**src/rtl/pipeline_stall_ctrl.sv**
```systemverilog
// pipeline_stall_ctrl
// Turns hazard-detector stall requests, EX branch flushes and data-memory busy
// into per-stage write enables, IF/ID flush and ID/EX bubble controls for a
// 5-stage pipeline. Control outputs are combinational from the current state
// and inputs, so each response takes effect in the same cycle as its request.
// The module also keeps saturating counters of stall, freeze and flush events.
//
// Ports
//   clk, reset        clock; synchronous active-high reset
//   stall_req         load-use hazard request (level)
//   flush_req         taken branch/jump resolved in EX (pulse)
//   mem_busy          data memory not ready: freeze every stage
//   cnt_clr           synchronous clear of the performance counters
//   pc_we, ifid_we, idex_we, exmem_we   stage register write enables
//   ifid_flush        zero the IF/ID contents
//   idex_bubble       load a NOP into ID/EX
//   stall_active      PC held by a stall or freeze (not by a flush)
//   stall_cnt         cycles spent bubbling ID/EX for a stall
//   freeze_cnt        cycles frozen by mem_busy
//   flush_cnt         accepted flushes
module pipeline_stall_ctrl #(
    parameter int STALL_CYCLES = 2,
    parameter int CNT_W        = 16
) (
    input  logic             clk,
    input  logic             reset,
    input  logic             stall_req,
    input  logic             flush_req,
    input  logic             mem_busy,
    input  logic             cnt_clr,
    output logic             pc_we,
    output logic             ifid_we,
    output logic             ifid_flush,
    output logic             idex_we,
    output logic             idex_bubble,
    output logic             exmem_we,
    output logic             stall_active,
    output logic [CNT_W-1:0] stall_cnt,
    output logic [CNT_W-1:0] freeze_cnt,
    output logic [CNT_W-1:0] flush_cnt
);

    localparam int REM_W = (STALL_CYCLES > 1) ? $clog2(STALL_CYCLES) : 1;

    typedef enum logic [1:0] {
        RUN    = 2'd0,
        STALL  = 2'd1,
        FREEZE = 2'd2
    } state_t;

    state_t           state_q, state_d;
    state_t           ret_state_q, ret_state_d;
    state_t           eff_state;
    logic [REM_W-1:0] rem_q, rem_d;

    // Increment strobes, index 0 = stall, 1 = freeze, 2 = flush.
    logic [2:0]       cnt_inc;
    logic [CNT_W-1:0] cnt_q [3];
    logic [CNT_W-1:0] cnt_d [3];

    always_comb begin
        state_d      = state_q;
        ret_state_d  = ret_state_q;
        rem_d        = rem_q;
        pc_we        = 1'b1;
        ifid_we      = 1'b1;
        ifid_flush   = 1'b0;
        idex_we      = 1'b1;
        idex_bubble  = 1'b0;
        exmem_we     = 1'b1;
        stall_active = 1'b0;
        cnt_inc      = 3'b000;
        // Leaving a freeze resumes exactly as the state that was frozen.
        eff_state    = (state_q == FREEZE) ? ret_state_q : state_q;

        if (reset) begin
            pc_we       = 1'b0;
            ifid_we     = 1'b0;
            idex_we     = 1'b0;
            exmem_we    = 1'b0;
            state_d     = RUN;
            ret_state_d = RUN;
            rem_d       = '0;
        end else if (mem_busy) begin
            pc_we        = 1'b0;
            ifid_we      = 1'b0;
            idex_we      = 1'b0;
            exmem_we     = 1'b0;
            stall_active = 1'b1;
            cnt_inc[1]   = 1'b1;
            // Only remember the state on entry; rem is left untouched so a
            // frozen stall finishes its remaining cycles afterwards.
            if (state_q != FREEZE) begin
                ret_state_d = state_q;
            end
            state_d = FREEZE;
        end else if (flush_req) begin
            ifid_flush  = 1'b1;
            idex_bubble = 1'b1;
            cnt_inc[2]  = 1'b1;
            state_d     = RUN;
            rem_d       = '0;
        end else if (eff_state == STALL) begin
            pc_we        = 1'b0;
            ifid_we      = 1'b0;
            idex_bubble  = 1'b1;
            stall_active = 1'b1;
            cnt_inc[0]   = 1'b1;
            if (rem_q <= REM_W'(1)) begin
                state_d = RUN;
                rem_d   = '0;
            end else begin
                state_d = STALL;
                rem_d   = rem_q - REM_W'(1);
            end
        end else if (stall_req) begin
            pc_we        = 1'b0;
            ifid_we      = 1'b0;
            idex_bubble  = 1'b1;
            stall_active = 1'b1;
            cnt_inc[0]   = 1'b1;
            if (STALL_CYCLES > 1) begin
                state_d = STALL;
                rem_d   = REM_W'(STALL_CYCLES - 1);
            end else begin
                state_d = RUN;
                rem_d   = '0;
            end
        end else begin
            state_d = RUN;
        end
    end

    always_ff @(posedge clk) begin
        state_q     <= state_d;
        ret_state_q <= ret_state_d;
        rem_q       <= rem_d;
    end

    // Saturating counters; a clear wins over a same-cycle increment.
    for (genvar gi = 0; gi < 3; gi++) begin : g_cnt
        always_comb begin
            cnt_d[gi] = cnt_q[gi];
            if (reset || cnt_clr) begin
                cnt_d[gi] = '0;
            end else if (cnt_inc[gi] && (cnt_q[gi] != {CNT_W{1'b1}})) begin
                cnt_d[gi] = cnt_q[gi] + CNT_W'(1);
            end
        end

        always_ff @(posedge clk) begin
            cnt_q[gi] <= cnt_d[gi];
        end
    end

    assign stall_cnt  = cnt_q[0];
    assign freeze_cnt = cnt_q[1];
    assign flush_cnt  = cnt_q[2];

endmodule

```
**config.mk**
```make
export PLATFORM = ihp-sg13g2
export DESIGN_NAME = pipeline_stall_ctrl
export DESIGN_NICKNAME = d
export VERILOG_FILES = /design/src/rtl/pipeline_stall_ctrl.sv
export SDC_FILE = /design/constraint.sdc
export NUM_CORES = 1
export LEC_CHECK = 0
export ABC_AREA = 1
export BUFFER_PORTS_ARGS = -buffer_cell sg13g2_buf_2
export CAP_MARGIN = 20
export CORE_ASPECT_RATIO = 2
export CORE_MARGIN = 24
export CORE_UTILIZATION = 45
export DETAILED_ROUTE_END_ITERATION = 12
export PLACE_DENSITY = 0.77
export SETUP_SLACK_MARGIN = 0.4
export SYNTH_ARGS = -nofsm -noshare
export SYNTH_HDL_FRONTEND = slang
export SYNTH_SLANG_ARGS = --single-unit
```
**constraint.sdc**
```tcl
create_clock -name clk -period 1.5 [get_ports clk]
set_input_delay 0 -clock clk [delete_from_list [all_inputs] [get_ports clk]]
set_output_delay 0 -clock clk [all_outputs]
set_load 0.02 [all_outputs]
```
==> key figures, run 1 <==
Critical path
  • Crit-path cells: nand2_2 > nor2_2 > nand2_2 > buf_1 > buf_2 > buf_2 > buf_1 > buf_1 > buf_1 > buf_1 > buf_1 > buf_1 > buf_1 > buf_1 > buf_1 > buf_2 > xnor2_1 > nand3_1 > a21oi_2
  • Crit path max fanout: 2
  • Critical path class: flop to flop
  • CP max stage delay: approximately 0.19 ns
  • Worst Path Buf+Inv: 13
  • Cell mode on critical path: buf_1
  • Crit path DAT: between 1.5 and 2 ns
  • Crit path launch type: flop
  • R2r startpoint: cnt_q[0][32]
  • Critical Path End Type: flop
  • Delay-heaviest family, CP: buffers and inverters
  • Slowest-stage cell, CP: dfrbpq_2
  • CP startpoint: cnt_q[0][32]
  • Crit path required time: between 1.5 and 2 ns

Synthesis
  • Area leader, netlist: dfrbpq_1
  • Post-synthesis sequential area ratio: slightly below 50%
  • #FFs+latches synth: 52
  • Mapped Avg Cell Area: between 10 and 15 sq um
  • Top-count cell post-synth: dfrbpq_1
  • Syn Inst Count: 354
  • Cell area after synthesis: about 0.0053 sq mm
  • Main synth FF type: dfrbpq_1
  • Post-synthesis cell type count: 27
  • Synth warn: 2
  • Synth cell count leaders: dfrbpq_1, nand2_1, inv_1
  • Area contributors post-synth: dfrbpq_1, nand2_1, nand3_1
  • Synth top area share: about half

Detailed routing
  • Drt pass-1 iters: 4
  • DR DRC count: 0
  • Final ANT Viol Nets: 0
  • Drt wl/cell: around 22 microns
  • Routed vias: around 3,200
  • Vias/cell: 5.16
  • Final WL: 14,000 microns
  • First DRT Iteration DRCs: roughly 230

Run
  • Max cap viols: 0

Global routing
  • Antenna violations before repair: 0
  • Pin count of the biggest net entering global routing: 9
  • Vias in the first global route: between 3,000 and 4,000
  • First-pass GRT wire length: 20,600 microns
  • Gr usage total: ~7.5%
  • Global route total overflow: 0

Die
  • Cell Rows: 39
  • Starting density of the core: between 40% and 50%
  • Tap cell count: 0
  • Core footprint: 0.0113 sq mm
  • # IOs: just over 60
  • Die H: 201 microns
  • Die X: around 120 microns
  • Die area: between 0.02 and 0.025 sq mm

Finish
  • Syn-to-layout area delta: 57.4%
  • Final #Nets: 630
  • Antenna cell count: 0
  • Share of cells above drive strength 1: 38.8%

Power and ir drop
  • Power per Cell Area: 349 mW/mm^2
  • Pleak: 243 nW
  • Power Total: between 2 and 3 mW
  • IR drop worst, VDD: about 3100 uV

Timing
  • Final setup skew: 0.00408 ns
  • Worst hold slack: just over 0.05 ns
  • Slew HR: roughly 90%
  • Unrepaired setup endpoints after global routing: yes
  • Final Hold Fails: 0
  • Final period util: 113%
  • Highest clock rate: roughly 590 MHz
  • Worst slew pin tran: around 0.26 ns
  • Min cycle time layout: 1.69 ns
  • Setup violators final: 31
  • Final setup margin: -0.189 ns
  • Max-slew violations: 0
  • Max-fanout violation count: 0
  • Setup TNS: -3.66 ns

Hold path
  • Hold Path Class: input pin to flop
  • Min-delay src: reset

Clock tree
  • Clock sinks: 52
  • H-tree Lvls: 3
  • Max clock buf depth: 2
  • Clock Pin Slew Worst Setup and Hold Paths: 0.03 ns
  • Total clock buffers created by CTS: 9
  • Root buf cell: buf_8
  • CTS tree: done
  • Skew-Pair Late Insertion Delay: ~0.18 ns

Run status
  • Failing checks: negative setup slack
  • Outcome: finished with violations

Place
  • Dpl hpwl: approximately 8900 microns
  • Number of buffers inserted by port buffering: 60
  • GP Congestion: slightly above 0.5
## area by class of cell
type	instances	area, sq um
fillers	507	2980
multi-input cells	244	2650
flip-flops and latches	52	2580
repair buffers	221	2120
tie cells	52	377
inverters	44	285
clock buffers	12	234
clock inverters	4	21.8
## worst register-to-register path: stages, from the launching register on
cell and delay, ns:
dfrbpq_2 0.19, nand2_2 0.06, nor2_2 0.10, nand2_2 0.08, buf_1 0.08, buf_2 0.07, buf_2 0.07, buf_1 0.06
buf_1 0.06, buf_1 0.06, buf_1 0.06, buf_1 0.06, buf_1 0.06, buf_1 0.07, buf_1 0.06, buf_1 0.06
buf_2 0.07, xnor2_1 0.08, nand3_1 0.11, a21oi_2 0.09
## report_power, final
part | switching (mW) | internal (mW)
Combinational | 0.0978 | 0.0578
Clock | 0.364 | 0.472
Sequential | 0.00414 | 1.89
## through the flow
| step | cells | setup WS (ns) | instance area (sq um) | utilization [%] |
|---|---|---|---|---|
| 3_3_place_gp | 510 | -0.0217 | 6650 | 59.1 |
| 4_1_cts | 611 | -0.0343 | 7810 | 69.4 |
| 6_report | 629 | -0.189 | 8270 | 73.5 |
| 2_1_floorplan | 405 | -0.0467 | 5760 | - |
| 3_5_place_dp | 510 | -0.0685 | 6650 | 59.1 |
| 5_1_grt | 629 | -0.283 | 8270 | 73.5 |
## kinds of logic (layout without fill, tap and decap cells)
logic type | Yosys count | after routing | synth area share, %
simple gates | 179 | 179 | 29.7
other cells | 1 | 52 | 0.138
compound gates | 47 | 47 | 9.29
buf+inv | 57 | 281 | 7.43
flops | 52 | 52 | 48.5
xor+xnor | 18 | 18 | 4.97
## per-layer routing
metal | track usage (%) | wire (microns) | vias up
Metal1 | - | - | 1686
Metal2 | 23.3 | 8570 | 1449
Metal3 | 8.53 | 4610 | 113
Metal4 | 0.380 | 822 | 0
Metal5 | 0 | 0 | -
## placed cells by master, fill, tap and decap left out, types with 5 or more instances in the layout
master and instances:
nand3_1 34, nor3_1 6, nor3_2 16, tiehi 52, o21ai_1 5, buf_2 76, a21oi_2 25, a21oi_1 13
inv_2 6, dfrbpq_1 34, nand2_2 42, buf_8 26, nor2_1 23, inv_1 37, dfrbpq_2 18, nor2_2 20
buf_1 126, xnor2_1 14, nand2_1 22
## final timing paths
kind                    endpoint  slack [ns]  depth (start not counted)
setup / recovery    cnt_q[0][36]       -0.19                         19
hold / removal    ret_state_q[1]        0.05                          4
setup reg to reg    cnt_q[0][36]       -0.19                         19
hold reg to reg      cnt_q[0][6]        0.32                          2
## timing repair
| item | 4_1_cts | 5_1_grt |
|---|---|---|
| pin swaps | 34 | 40 |
| hold buffers | 1 | 0 |
| hold endpoints to repair | 1 | 0 |
| gates resized for setup | 53 | 60 |
| setup endpoints to repair | 48 | 51 |
| setup buffers | 84 | 18 |
## registers in the layout, summed over array words and instances (netlist names)
name,flops
cnt_q,48
ret_state_q,2
state_q,2
No activity file was read; power rests on OpenSTA's default activity.
==> run 2, diff against run 1 <==
--- a/config.mk
+++ b/config.mk
@@ -14,6 +14,7 @@
 export DETAILED_ROUTE_END_ITERATION = 12
 export PLACE_DENSITY = 0.77
 export SETUP_SLACK_MARGIN = 0.4
+export SKIP_CTS_REPAIR_TIMING = 1
 export SYNTH_ARGS = -nofsm -noshare
 export SYNTH_HDL_FRONTEND = slang
 export SYNTH_SLANG_ARGS = --single-unit
==> run 2 against run 1 <==
Against the previous run: via count fell by 10%; register-to-register slack improved by 0.097 ns; worst setup slack improved by 0.097 ns; critical path depth fell by 6; the flow still finishes with violations (negative setup slack).
==> key figures, run 2 (synthesized netlist as in run 1, its figures left out) <==
Hold path
  • Min-delay src: reset (unchanged)
  • Hold path cells: 4 (unchanged)
  • Hold Path Class: input pin to flop (unchanged)
  • Hold Path Sink: ret_state_q[1] (unchanged)

Run
  • Max cap viols: 0 (unchanged)

Finish
  • Finished Cell Area: 0.00761 sq mm (was 0.00827 sq mm)
  • Largest register by flop count: cnt_q (unchanged)
  • Leading cell type in the layout, fill and taps excluded: buf_1 (unchanged)
  • Final #Nets: 569 (was 630)
  • Syn-to-layout area delta: 44.8% (was 57.4%)
  • Leading registers by flop count: cnt_q: 48 flops, ret_state_q: 2 flops, state_q: 2 flops (unchanged)
  • Fillers: 573 (was 507)
  • Post-Layout Cell Count: 568 (was 629)
  • Share of cells above drive strength 1: 37.7% (was 38.8%)
  • Antenna cell count: 0 (unchanged)
  • Max FFs per register: 48 (unchanged)
  • Commonest non-fill, non-tap cells in the layout: buf_1, buf_2, tiehi, inv_1, nand2_2 (was buf_1, buf_2, tiehi, nand2_2, inv_1)

Critical path
  • Slowest-stage cell, CP: dfrbpq_2 (unchanged)
  • Worst Path Buf+Inv: 3 (was 13)
  • Crit-path cells: nand2_2 > nor3_2 > nand4_1 > buf_2 > nor3_2 > nand4_1 > nor3_2 > nand3_1 > buf_4 > buf_1 > nand3_1 > nand2_1 > nor2_1 (was nand2_2 > nor2_2 > nand2_2 > buf_1 > buf_2 > buf_2 > buf_1 > buf_1 > buf_1 > buf_1 > buf_1 > buf_1 > buf_1 > buf_1 > buf_1 > buf_2 > xnor2_1 > nand3_1 > a21oi_2)
  • Critical Path End Type: flop (unchanged)
  • Critical path class: flop to flop (unchanged)
  • Crit path DAT: 1.64 ns (was 1.74 ns)
  • Delay-heaviest family, CP: simple AND/OR/NAND/NOR gates (was buffers and inverters)
  • Crit path launch type: flop (unchanged)
  • Crit path max fanout: 7 (was 2)
  • Crit path required time: 1.55 ns (about the same)
  • CP max stage delay: 0.19 ns (about the same)
  • Cell mode on critical path: nor3_2 (was buf_1)
  • R2r startpoint: cnt_q[0][17] (was cnt_q[0][32])
  • R2r setup slk: -0.09 ns (was -0.19 ns)
  • Reg-to-Reg End: cnt_q[0][18] (was cnt_q[0][36])
  • R2R depth: 13 (was 19)

Power and ir drop
  • Power per Cell Area: 376 mW/mm^2 (was 349 mW/mm^2)
  • IR drop worst, VDD: 2440 uV (was 3090 uV)
  • Pleak: 269 nW (was 243 nW)

Place
  • GP Congestion: 0.514 (unchanged)
  • Number of buffers inserted by port buffering: 60 (unchanged)
  • DP Area: 0.00665 sq mm (unchanged)
  • Dpl hpwl: 8910 microns (unchanged)
  • DP Cell Count: 510 (unchanged)
  • Setup WS pre-CTS: -0.0685 ns (unchanged)

Timing
  • Setup TNS: -1.36 ns (was -3.66 ns)
  • Final setup skew: 0.00494 ns (was 0.00408 ns)
  • Min cycle time layout: 1.59 ns (was 1.69 ns)
  • Final period util: 106% (was 113%)
  • Worst slew pin tran: 0.235 ns (was 0.256 ns)
  • Unrepaired setup endpoints after global routing: yes (unchanged)
  • Setup violators final: 29 (was 31)
  • Max-fanout violation count: 0 (unchanged)
  • Final Hold Fails: 0 (unchanged)
  • Slew HR: 90.6% (was 89.8%)
  • Highest clock rate: 628 MHz (was 592 MHz)
  • Final setup margin: -0.0924 ns (was -0.189 ns)
  • Max-slew violations: 0 (unchanged)

Detailed routing
  • Final ANT Viol Nets: 0 (unchanged)
  • Routed vias: 2,909 (was 3,248)
  • Vias/cell: 5.12 (was 5.16)
  • Final WL: 12,100 microns (was 14,000 microns)
  • First DRT Iteration DRCs: 226 (was 231)
  • Drt wl/cell: 21.3 microns (was 22.3 microns)
  • DR DRC count: 0 (unchanged)
  • Drt pass-1 iters: 4 (unchanged)

Die
  • Tap cell count: 0 (unchanged)
  • Core footprint: 0.0113 sq mm (unchanged)
  • Die X: 124 microns (unchanged)
  • Starting density of the core: 46.7% (unchanged)
  • Die area: 0.0250 sq mm (unchanged)
  • Cell Rows: 39 (unchanged)
  • # IOs: 61 (unchanged)
  • Die H: 201 microns (unchanged)

Global routing
  • First-pass GRT wire length: 17,300 microns (was 20,600 microns)
  • Vias in the first global route: 2,643 (was 3,050)
  • Global route total overflow: 0 (unchanged)
  • Antenna violations before repair: 0 (unchanged)
  • Pin count of the biggest net entering global routing: 9 (unchanged)
  • Gr usage total: 6.36% (was 7.53%)

Clock tree
  • Clock Pin Slew Worst Setup and Hold Paths: 0.03 ns (about the same)
  • Clock sinks: 52 (unchanged)
  • Max clock buf depth: 2 (unchanged)
  • Total clock buffers created by CTS: 9 (unchanged)
  • CTS tree: done (unchanged)
  • Root buf cell: buf_8 (unchanged)
  • Skew-Pair Late Insertion Delay: 0.18 ns (about the same)
  • H-tree Lvls: 3 (unchanged)

Run status
  • Outcome: finished with violations (unchanged)
  • Failing checks: negative setup slack (unchanged)
==> run 2: layout make-up <==
type	count	area, sq um	area share, %
multi-input combinational	244	2600	34.2
clock inverter	4	21.8	0.286
inverter	44	281	3.70
timing repair buffer	160	1510	19.9
tie	52	377	4.96
sequential	52	2580	33.9
clock buffer	12	234	3.08
==> run 2: worst register-to-register path, delay by kind of cell (launching register included) <==
family / cells / stage delay, ns
buffers and inverters: 3 / 0.30
AND/OR/NAND/NOR: 10 / 0.95
flip-flops: 1 / 0.19
==> run 2: report_power, final <==
part | switching [mW] | internal, mW
Sequential | 0.00404 | 1.89
Clock | 0.357 | 0.472
Combinational | 0.0918 | 0.0491
==> run 2: worst max-delay path by stage <==
stage | slack, ns | cells after the start | start | endpoint
6_report | -0.09 | 13 | cnt_q[0][17] | cnt_q[0][18]
5_1_grt | -0.21 | 13 | cnt_q[0][17] | cnt_q[0][18]
4_1_cts | -0.08 | 15 | cnt_q[0][33] | cnt_q[0][37]
3_5_place_dp | -0.07 | 15 | cnt_q[0][33] | cnt_q[0][37]
3_3_place_gp | -0.02 | 15 | cnt_q[0][33] | cnt_q[0][44]
2_1_floorplan | -0.05 | 16 | cnt_q[0][33] | cnt_q[0][35]
==> run 2: through the flow <==
stage / util (%) / hold WS (ns) / total power, mW
floorplan: - / 0.0792 / 1.98
global placement: 59.1 / 0.180 / 2.02
detailed placement: 59.1 / 0.191 / 2.02
CTS: 61.4 / -0.0122 / 2.85
global route: 67.6 / 0.0448 / 2.96
finish: 67.6 / 0.0532 / 2.86
==> run 2: layer usage <==
layer | GRT usage [%] | wire length, microns | vias up
Metal1 | - | - | 1562
Metal2 | 19.3 | 7380 | 1263
Metal3 | 7.61 | 4190 | 82
Metal4 | 0.114 | 517 | 2
Metal5 | 0 | 3 | -
